`config.mk`:
```
export PLATFORM = asap7
export DESIGN_NAME = mux2_arbiter
export DESIGN_NICKNAME = d
export VERILOG_FILES = /design/src/rtl/mux2_arbiter.sv
export SDC_FILE = /design/constraint.sdc
export NUM_CORES = 1
export LEC_CHECK = 0
export ABC_AREA = 1
export BUFFER_PORTS_ARGS = -buffer_cell BUFx2_ASAP7_75t_R
export CORE_AREA = 0.8 0.8 9.6 9.8
export CORNER = TC
export CTS_CLUSTER_DIAMETER = 25
export CTS_CLUSTER_SIZE = 20
export DETAILED_ROUTE_END_ITERATION = 8
export DIE_AREA = 0 0 10.4 10.6
export PLACE_DENSITY = 0.87
export SKIP_LAST_GASP = 1
export SYNTH_ARGS = -nofsm -noshare
export SYNTH_HDL_FRONTEND = slang
export SYNTH_SLANG_ARGS = --single-unit
```
`constraint.sdc`:
```
# times in ps, capacitances in fF
create_clock -name clk -period 547 [get_ports clk]
set_clock_uncertainty 10 [all_clocks]
set_input_delay 0 -clock clk [delete_from_list [all_inputs] [get_ports clk]]
set_output_delay 0 -clock clk [all_outputs]
set_load 1 [all_outputs]
```
`src/rtl/mux2_arbiter.sv`:
```
// Two-requester packet-aware round-robin arbiter driving a 2:1 mux select and a
// single-entry registered output stage with valid/ready on every side.
module mux2_arbiter #(
  parameter int unsigned WIDTH    = 32,
  parameter int unsigned PKT_MODE = 1
) (
  input  logic             clk,
  input  logic             rst_n,
  input  logic             in1_valid,
  input  logic [WIDTH-1:0] in1_data,
  input  logic             in1_last,
  output logic             in1_ready,
  input  logic             in2_valid,
  input  logic [WIDTH-1:0] in2_data,
  input  logic             in2_last,
  output logic             in2_ready,
  output logic             out_valid,
  output logic [WIDTH-1:0] out_data,
  output logic             out_last,
  output logic             out_src,
  input  logic             out_ready,
  output logic             sel
);

  typedef enum logic [1:0] {StArb, StLock1, StLock2} state_e;

  state_e             state_q, state_d;
  logic               prio_q, prio_d;
  logic               grant_q, grant;
  logic               out_valid_q, out_valid_d;
  logic [WIDTH-1:0]   out_data_q, out_data_d;
  logic               out_last_q, out_last_d;
  logic               out_src_q, out_src_d;
  logic               free, arb, acc1, acc2, acc, acc_last;

  assign free = !out_valid_q || out_ready;
  assign arb  = (state_q == StArb);

  // With no request in ARB the select keeps pointing at the last grant.
  always_comb begin
    grant = grant_q;
    case (state_q)
      StArb: begin
        if (in1_valid && in2_valid) grant = prio_q;
        else if (in1_valid)         grant = 1'b1;
        else if (in2_valid)         grant = 1'b0;
      end
      StLock1: grant = 1'b1;
      StLock2: grant = 1'b0;
      default: grant = grant_q;
    endcase
  end

  assign sel       = grant;
  assign in1_ready = rst_n && free && grant && (arb ? in1_valid : 1'b1);
  assign in2_ready = rst_n && free && !grant && (arb ? in2_valid : 1'b1);
  assign acc1      = in1_valid && in1_ready;
  assign acc2      = in2_valid && in2_ready;
  assign acc       = acc1 || acc2;
  assign acc_last  = grant ? in1_last : in2_last;

  always_comb begin
    state_d     = state_q;
    prio_d      = prio_q;
    out_valid_d = out_valid_q;
    out_data_d  = out_data_q;
    out_last_d  = out_last_q;
    out_src_d   = out_src_q;
    if (acc) begin
      out_valid_d = 1'b1;
      out_data_d  = grant ? in1_data : in2_data;
      out_last_d  = acc_last;
      out_src_d   = grant;
      if (PKT_MODE != 0) begin
        if (acc_last) begin
          state_d = StArb;
          prio_d  = !grant;
        end else begin
          state_d = grant ? StLock1 : StLock2;
        end
      end else begin
        prio_d = !grant;
      end
    end else if (out_ready) begin
      out_valid_d = 1'b0;
    end
  end

  always_ff @(posedge clk) begin
    if (!rst_n) begin
      state_q     <= StArb;
      prio_q      <= 1'b1;
      grant_q     <= 1'b1;
      out_valid_q <= 1'b0;
      out_data_q  <= '0;
      out_last_q  <= 1'b0;
      out_src_q   <= 1'b0;
    end else begin
      state_q     <= state_d;
      prio_q      <= prio_d;
      grant_q     <= grant;
      out_valid_q <= out_valid_d;
      out_data_q  <= out_data_d;
      out_last_q  <= out_last_d;
      out_src_q   <= out_src_d;
    end
  end

  assign out_valid = out_valid_q;
  assign out_data  = out_data_q;
  assign out_last  = out_last_q;
  assign out_src   = out_src_q;

endmodule

```
==> flow_summary.json, run 1 <==
{
  "setup_viol": 0,
  "syn-num-nets": 417,
  "min_period_over_period_pct": 78.95,
  "fp-row-count": 33,
  "crit_required_ps": 572,
  "synth_compound_area_share_pct": 23.66,
  "fin_setup_tns_ps": 0,
  "final_cell_mix": "256 x BUFx2, 101 x NAND2x1, 43 x INVx1, 43 x AOI21x1, 42 x OAI21x1",
  "clock_power_share_pct": 20.5,
  "pwr-share-comb_pct": 39.9,
  "peakVddDrop_mv": 1.635,
  "synth_xor_area_share_pct": 0,
  "globalRouteOverflowTotal": 0,
  "layout_commonest_cell": "BUFx2",
  "avgSynthCellArea_um2": 0.1245,
  "diodes": 0,
  "die_x_um": 10.40,
  "drc_errors": 0,
  "maxCapViolations": 0,
  "fmax_mhz": 2316,
  "yosysWarnings": 1,
  "cts_tree": "built",
  "seq_area_frac_synth_pct": 26.40,
  "clk_path_buf_depth": 2,
  "path_cells": "INVx2 > AOI21x1 > AOI21x1 > BUFx3 > NAND2x1 > NAND2x1 > BUFx2 > OAI21x1 > BUFx2 > AOI21x1",
  "ant_nets": 0,
  "critical-path-max-stage-delay_ps": 75,
  "htree_levels": 2,
  "grt_usage_pct": 10.81,
  "yosysUniqueCellTypes": 19,
  "run_status": "finished, final reports clean",
  "via_per_inst": 5.880,
  "p_switching_mw": 0.07930,
  "clock_sinks": 39,
  "crit_top_cell": "AOI21x1",
  "area_growth_pct": 42.22,
  "drt_first_pass_iters": 4,
  "cts_inserted_buffers": 5,
  "post_cts.repair.setup_buffers": 0,
  "ys_ff_latch": 39,
  "hold_slack_ps": 2.907,
  "vias": 3810,
  "reg2reg_from": "state_q[1]",
  "die-area_um2": 110.2,
  "start_util_pct": 55.26,
  "grt_max_degree": 38,
  "power.density_mw_per_mm2": 3801,
  "leakage_nw": 53.87,
  "netlist_area_um2": 43.07,
  "synth_comb_area_leader": "simple AND/OR/NAND/NOR gates",
  "clk_latency_ps": 52,
  "synthSimpleGateAreaFrac_pct": 37.88,
  "grt_pass1_vias": 3768,
  "finalHoldViolations": 0,
  "switching_share_pct": 34.06,
  "end_kind": "flip-flop",
  "critPathMaxFanout": 29,
  "gp_congestion": 0.5254,
  "arrival_ps": 457,
  "worstHoldPathType": "in -> reg",
  "layout.nets": 652,
  "synthAdderAreaFrac_pct": 0,
  "clk_pin_slew_ps": 36,
  "hp-start": "in1_last",
  "grt_pass1_wl_um": 1573,
  "drt-total-wl_um": 1034,
  "avgRoutedWirePerCell_um": 1.596,
  "core_um2": 77.94,
  "final_max_slew_viol_count": 0,
  "cts_root_buf": "BUFx2",
  "start_kind": "flip-flop",
  "drt_iter0_drc": 40,
  "slowest_stage": "DFFHQNx1",
  "power_frac_seq_pct": 39.6,
  "ios": 109,
  "startpoint": "state_q[1]",
  "rsz0062_at_grt": "false",
  "slew_headroom_pct": 11.01,
  "port_buffers": 108,
  "criticalPathCategory": "reg -> reg",
  "drive_gt1_share_pct": 46.56,
  "worst_pin_slew_ps": 284.8,
  "period_minus_slack_ps": 431.8,
  "hpwl_um": 615.3,
  "syn_inst": 346,
  "die_y_um": 10.60,
  "p_int_mw": 0.1534
}
-- synthesized netlist by cell type --
cell type	count	area share, %
NAND2x1	101	21
INVx1	44	4.5
AOI21x1	43	12
OAI21x1	42	11
DFFHQNx1	39	26
NAND3x1	35	13
BUFx3	8	1.6
NOR2x1	7	1.4
BUFx2	6	1.0
BUFx6f	6	2.0
BUFx12f	3	1.8
BUFx4f	2	0.54
INVx4	2	0.41
NAND3x2	2	1.4
NOR3x2	2	1.4
AND2x2	1	0.20
AOI211x1	1	0.41
INVx2	1	0.14
OA21x2	1	0.24
-- path summary, 6_finish.rpt --
kind,endpoint,slack [ps],cells past startpoint
setup / recovery,out_data[31],115,10
hold / removal,state_q[0],3,6
setup reg to reg,out_data[31],115,10
hold reg to reg,prio_q,48,1
-- routing by layer --
layer,global-route usage [%],share of wire [%],wire [µm]
M2,21.31,34,349
M3,24.60,54,558
M4,3.233,8.2,85
M5,2.874,4.0,41
M6,0,0,0
M7,0,0,0
-- critical path, delay by kind of cell, from the launching register on --
kind / cells / cell delay [ps]
AND/OR/NAND/NOR: 2 / 46
buffers and inverters: 4 / 145
flip-flops: 1 / 75
AO/OA/AOI/OAI: 4 / 111
-- power by group through the flow --
stage	Sequential, mW	Clock, mW	Combinational [mW]
finish	0.0921	0.0477	0.0930
global route	0.0922	0.0504	0.0972
CTS	0.0921	0.0480	0.0857
detailed placement	0.0959	0	0.0705
global placement	0.0959	0	0.0695
floorplan	0.0958	0	0.0561
-- stage by stage --
stage / setup WS (ps) / instances / area, µm² / util, % / power (mW)
6_report: 115.2 / 648 / 61.25 / 78.58 / 0.2328
3_3_place_gp: 152.8 / 499 / 50.26 / 64.48 / 0.1654
3_5_place_dp: 142.6 / 499 / 50.26 / 64.48 / 0.1665
5_1_grt: 107.6 / 648 / 61.25 / 78.58 / 0.2398
2_1_floorplan: 266.7 / 346 / 43.07 / - / 0.1519
4_1_cts: 132.2 / 609 / 58.41 / 74.93 / 0.2258
-- registers in the layout (all words and copies together), names as in the netlist --
register   flops
out_last       1
out_data      32
out_valid      1
state_q        2
grant_q        1
prio_q         1
out_src        1
-- cell families (layout without fill, tap and decap cells) --
| kind of cell | Yosys count | in the layout |
|---|---|---|
| flops | 39 | 39 |
| buf+inv | 72 | 308 |
| compound gates | 87 | 87 |
| simple gates | 148 | 148 |
-- timing repair --
item                      in CTS  in global routing
gates resized for setup        0                  0
hold buffers                 102                 39
hold endpoints to repair      38                 13
-- area by class of cell --
cell class | count | area (µm²)
multi-input combinational | 235 | 26.51
timing repair buffer | 253 | 18.56
fill | 344 | 16.69
sequential | 39 | 11.37
inverter | 47 | 2.172
tap | 66 | 1.925
clock buffer | 8 | 0.7144
(Power assumes the default switching activity.)
==> run 2, diff against run 1 <==
- ABC_AREA: 1 -> 0
- CORE_AREA: 0.8 0.8 9.6 9.8 -> 0.8 0.8 9.3 9.5
- DIE_AREA: 0 0 10.4 10.6 -> 0 0 10.1 10.3
- PLACE_DENSITY: 0.87 -> 0.76
- clock period: 547 -> 390 ps (I/O delays scaled with it)
==> flow_summary.json, run 2 <==
{
  "seq_area_frac_synth_pct": 37.27,
  "hp-start": "out_ready",
  "final_cell_mix": "254 x BUFx2, 99 x OR3x1, 42 x INVx1, 39 x DFFHQNx1, 29 x AND4x2",
  "fmax_mhz": 2853,
  "hpwl_um": 530.8,
  "power.density_mw_per_mm2": 6723,
  "start_kind": "flip-flop",
  "clk_pin_slew_ps": 38,
  "yosysUniqueCellTypes": 25,
  "async_reset_ff_share_pct": 0,
  "maxCapViolations": 0,
  "drt_first_pass_iters": 4,
  "grt_pass1_vias": 3420,
  "clk_path_buf_depth": 2,
  "clock_power_share_pct": 19.9,
  "avgSynthCellArea_um2": 0.1160,
  "diodes": 0,
  "fp-row-count": 32,
  "finalHoldViolations": 0,
  "yosysWarnings": 1,
  "die_y_um": 10.30,
  "utilization_pct": 68.45,
  "critPathMaxFanout": 39,
  "synth_common_cells": "99 x OR3x1, 42 x INVx1, 39 x DFFHQNx1, 29 x AND4x2, 16 x BUFx2",
  "port_buffers": 108,
  "switching_share_pct": 29.08,
  "drt-total-wl_um": 933,
  "nFillCells": 358,
  "min_period_over_period_pct": 89.87,
  "drc_errors": 0,
  "core_um2": 73.25,
  "area_growth_pct": 64.31,
  "ios": 109,
  "cts_root_buf": "BUFx2",
  "synth-main-ff-cell": "DFFHQNx1",
  "final_max_slew_viol_count": 0,
  "yosysTopAreaCell": "DFFHQNx1",
  "drt_iter0_drc": 74,
  "grt_usage_pct": 10.53,
  "multi_input_area_um2": 15.50,
  "die_x_um": 10.10,
  "rsz0062_at_grt": "false",
  "period_minus_slack_ps": 350.5,
  "synth_top_area_share_pct": 37.27,
  "layout_setup_ws_ps": 39.52,
  "cts_inserted_buffers": 5,
  "htree_levels": 2,
  "synth_most_common_cell": "OR3x1",
  "largest_reg_flops": 32,
  "arrival_ps": 340,
  "power_frac_seq_pct": 41.3,
  "netlist_area_um2": 30.52,
  "avgRoutedWirePerCell_um": 1.646,
  "peakVddDrop_mv": 2.070,
  "end_kind": "output port",
  "layout.nets": 574,
  "die-area_um2": 104.0,
  "place_ws_ps": 85.60,
  "syn-num-nets": 334,
  "worst_pin_slew_ps": 130.4,
  "leakage_nw": 45.75,
  "p_int_mw": 0.2390,
  "layout_commonest_cell": "BUFx2",
  "synthTopCellsByArea": "DFFHQNx1 37%, OR3x1 28%, AND4x2 11%, INVx1 6.0%, BUFx2 3.8%",
  "startpoint": "state_q[1]",
  "design_area_um2": 50.14,
  "fin_setup_tns_ps": 0,
  "drive_gt1_share_pct": 60.04,
  "worstHoldPathType": "in -> reg",
  "seq_area_um2": 11.37,
  "p_switching_mw": 0.09804,
  "setup_viol": 0,
  "globalRouteOverflowTotal": 0,
  "via_per_inst": 6.266,
  "ant_nets": 0,
  "vias": 3553,
  "cts_tree": "built",
  "clk_latency_ps": 54,
  "syn_inst": 263,
  "clock_sinks": 39,
  "crit_required_ps": 380,
  "grt_max_degree": 40,
  "grt_pass1_wl_um": 1443,
  "pwr-share-comb_pct": 38.8,
  "placed_area_um2": 39.18,
  "slew_headroom_pct": 59.25,
  "reg2reg_from": "state_q[1]",
  "ys_ff_latch": 39,
  "criticalPathCategory": "reg -> out",
  "start_util_pct": 41.66,
  "gp_congestion": 0.5214,
  "run_status": "finished, final reports clean"
}
run 2: cell count changes in the layout (fill, tap and decap cells not counted), moves of 29 or more:
cell and change:
OR3x1 +99, NAND2x1 -96, AOI21x1 -42, OAI21x1 -41, NAND3x1 -35, AND4x2 +29
run 2: cell families (layout without fill, tap and decap cells):
kind of cell / count (synthesis) / in the layout / synth area share, %
DFF: 39 / 39 / 37.27
AOI/OAI and AO/OA: 14 / 14 / 6.068
buffers and inverters: 65 / 305 / 11.94
and+or+nand+nor: 145 / 145 / 44.72
run 2: power groups by stage:
stage / clock (mW) / sequential, mW / combinational (mW)
2_1_floorplan: 0 / 0.144 / 0.0707
3_3_place_gp: 0 / 0.144 / 0.0997
3_5_place_dp: 0 / 0.145 / 0.101
4_1_cts: 0.0675 / 0.139 / 0.122
5_1_grt: 0.0708 / 0.140 / 0.137
6_report: 0.0671 / 0.139 / 0.131
run 2: layer usage:
layer / global-route usage (%) / part of all wire, % / routed length [µm]
M6: 0 / 0 / 0
M7: 0 / 0 / 0
M2: 21.10 / 32 / 297
M5: 3.010 / 3.9 / 36
M4: 3.546 / 11 / 98
M3: 23.08 / 54 / 501
run 2: per-stage QoR:
stage | hold WS [ps] | power [mW] | cells
global placement | 21.79 | 0.2442 | 419
global route | 0.4434 | 0.3476 | 567
CTS | -25.38 | 0.3289 | 527
finish | 3.063 | 0.3371 | 567
detailed placement | 21.86 | 0.2451 | 419
floorplan | 4.313 | 0.2149 | 263
run 2: final timing paths:
check,slack [ps],end,depth (start not counted)
setup / recovery,40,in2_ready,6
setup reg to reg,62,out_data[10],8
hold / removal,3,out_valid,6
hold reg to reg,56,out_src,2
run 2: area by class of cell:
cell class              count  area share [%]
repair buffers            256           37.66
multi-input cells         159           30.91
flip-flops and latches     39           22.68
well taps                  64           3.722
inverters                  42           3.664
clock buffers               7           1.367
run 2: critical path: stages (launching register included):
cell	delay [ps]
DFFHQNx1	80
INVx1	22
OAI21x1	27
AOI22x1	18
BUFx3	53
OA211x2	62
BUFx2	21
run 2: what timing repair did:
item | in CTS | in global routing
hold buffers | 101 | 40
hold endpoints to repair | 38 | 33
gates resized for setup | 0 | 0
setup buffers | 0 | 0
==> run 3, diff against run 2 <==
- PLACE_DENSITY: 0.76 -> 0.78
- SKIP_CTS_REPAIR_TIMING: not set -> 1
- TNS_END_PERCENT: not set -> 10
==> flow_summary.json, run 3 (synthesized netlist as in run 2, its figures left out) <==
{
  "cts_root_buf": "BUFx2",
  "r2r_slack_ps": 62,
  "hold_slack_ps": -23.03,
  "instances_no_fill": 526,
  "hold_depth": 3,
  "arrival_ps": 342,
  "rsz0062_at_grt": "false",
  "worstHoldPathType": "in -> reg",
  "ff2ff_path_depth": 8,
  "start_kind": "flip-flop",
  "grt_max_degree": 40,
  "slew_headroom_pct": 57.25,
  "largest_reg_flops": 32,
  "place_ws_ps": 86.64,
  "finalHoldViolations": 33,
  "p_int_mw": 0.2211,
  "drt_iter0_drc": 44,
  "clk_path_buf_depth": 2,
  "diodes": 0,
  "run_status": "finished with violations",
  "setup_viol": 0,
  "total_power_mw": 0.3143,
  "placed_area_um2": 39.18,
  "vias": 3308,
  "clock_power_share_pct": 16.5,
  "fmax_mhz": 2845,
  "via_per_inst": 6.289,
  "grt_usage_pct": 8.867,
  "drt-total-wl_um": 865,
  "drt_first_pass_iters": 4,
  "clk_pin_slew_ps": 34,
  "layout_setup_ws_ps": 38.50,
  "layout_commonest_cell": "BUFx2",
  "grt_pass1_wl_um": 1197,
  "gp_congestion": 0.5649,
  "htree_levels": 2,
  "placed_cells": 419,
  "maxCapViolations": 0,
  "start_util_pct": 41.66,
  "cts_inserted_buffers": 5,
  "final_max_slew_viol_count": 0,
  "ant_nets": 0,
  "design_area_um2": 46.98,
  "power_frac_seq_pct": 44.3,
  "worst_pin_slew_ps": 136.8,
  "clock_sinks": 39,
  "pwr-share-comb_pct": 39.2,
  "final_cell_mix": "215 x BUFx2, 99 x OR3x1, 42 x INVx1, 39 x DFFHQNx1, 29 x AND4x2",
  "p_switching_mw": 0.09316,
  "drive_gt1_share_pct": 56.49,
  "leakage_nw": 42.59,
  "avgRoutedWirePerCell_um": 1.644,
  "die-area_um2": 104.0,
  "r2r-end": "out_data[18]",
  "utilization_pct": 64.13,
  "critPathMaxFanout": 39,
  "area_growth_pct": 53.94,
  "fin_setup_tns_ps": 0,
  "grt_pass1_vias": 2878,
  "startpoint": "state_q[1]",
  "power.density_mw_per_mm2": 6690,
  "drc_errors": 0,
  "min_period_over_period_pct": 90.13,
  "hpwl_um": 522.3,
  "peakVddDrop_mv": 1.978,
  "crit_end": "in2_ready",
  "switching_share_pct": 29.64,
  "die_x_um": 10.10,
  "end_kind": "output port",
  "die_y_um": 10.30,
  "crit_required_ps": 380,
  "cts_tree": "built",
  "layout.nets": 534,
  "port_buffers": 108,
  "reg2reg_from": "state_q[1]",
  "fp-row-count": 32,
  "criticalPathCategory": "reg -> out",
  "clk_latency_ps": 51,
  "globalRouteOverflowTotal": 0,
  "core_um2": 73.25,
  "violations": "hold timing",
  "ios": 109,
  "period_minus_slack_ps": 351.5
}
## run 3: how the worst min path moves through the flow
| stage | slack [ps] | endpoint | from |
|---|---|---|---|
| 2_1_floorplan | 4 | out_valid | out_ready |
| 3_5_place_dp | 22 | out_valid | out_ready |
| 3_3_place_gp | 22 | out_valid | out_ready |
| 6_report | -23 | out_data[12] | in2_data[12] |
| 5_1_grt | -26 | out_data[12] | in2_data[12] |
| 4_1_cts | -40 | out_valid | out_ready |
## run 3: worst max-delay path, stage by stage (launching register included)
cell and delay (ps):
DFFHQNx1 79, INVx1 23, OAI21x1 27, AOI22x1 18
BUFx3 47, OA211x2 64, BUFx2 21
## run 3: layout make-up
cell class | instances | area [µm²]
inverter | 42 | 1.837
tap | 64 | 1.866
clock buffer | 6 | 0.4374
sequential | 39 | 11.37
timing repair buffer | 216 | 15.97
fill | 391 | 26.27
multi-input combinational | 159 | 15.50
## run 3: layer usage
metal / routed length, µm / vias up / track usage (%)
M7: 0 / - / 0
M6: 0 / 0 / 0
M5: 43 / 0 / 4.119
M4: 102 / 65 / 3.307
M3: 430 / 272 / 17.51
M2: 289 / 1655 / 18.39
M1: - / 1316 / -
## run 3: power groups by stage
stage | Sequential, mW | Clock [mW] | Combinational [mW]
final | 0.139 | 0.0517 | 0.123
after global routing | 0.140 | 0.0557 | 0.129
after CTS | 0.139 | 0.0523 | 0.101
after detailed placement | 0.145 | 0 | 0.100
after global placement | 0.144 | 0 | 0.0998
after floorplan | 0.144 | 0 | 0.0707
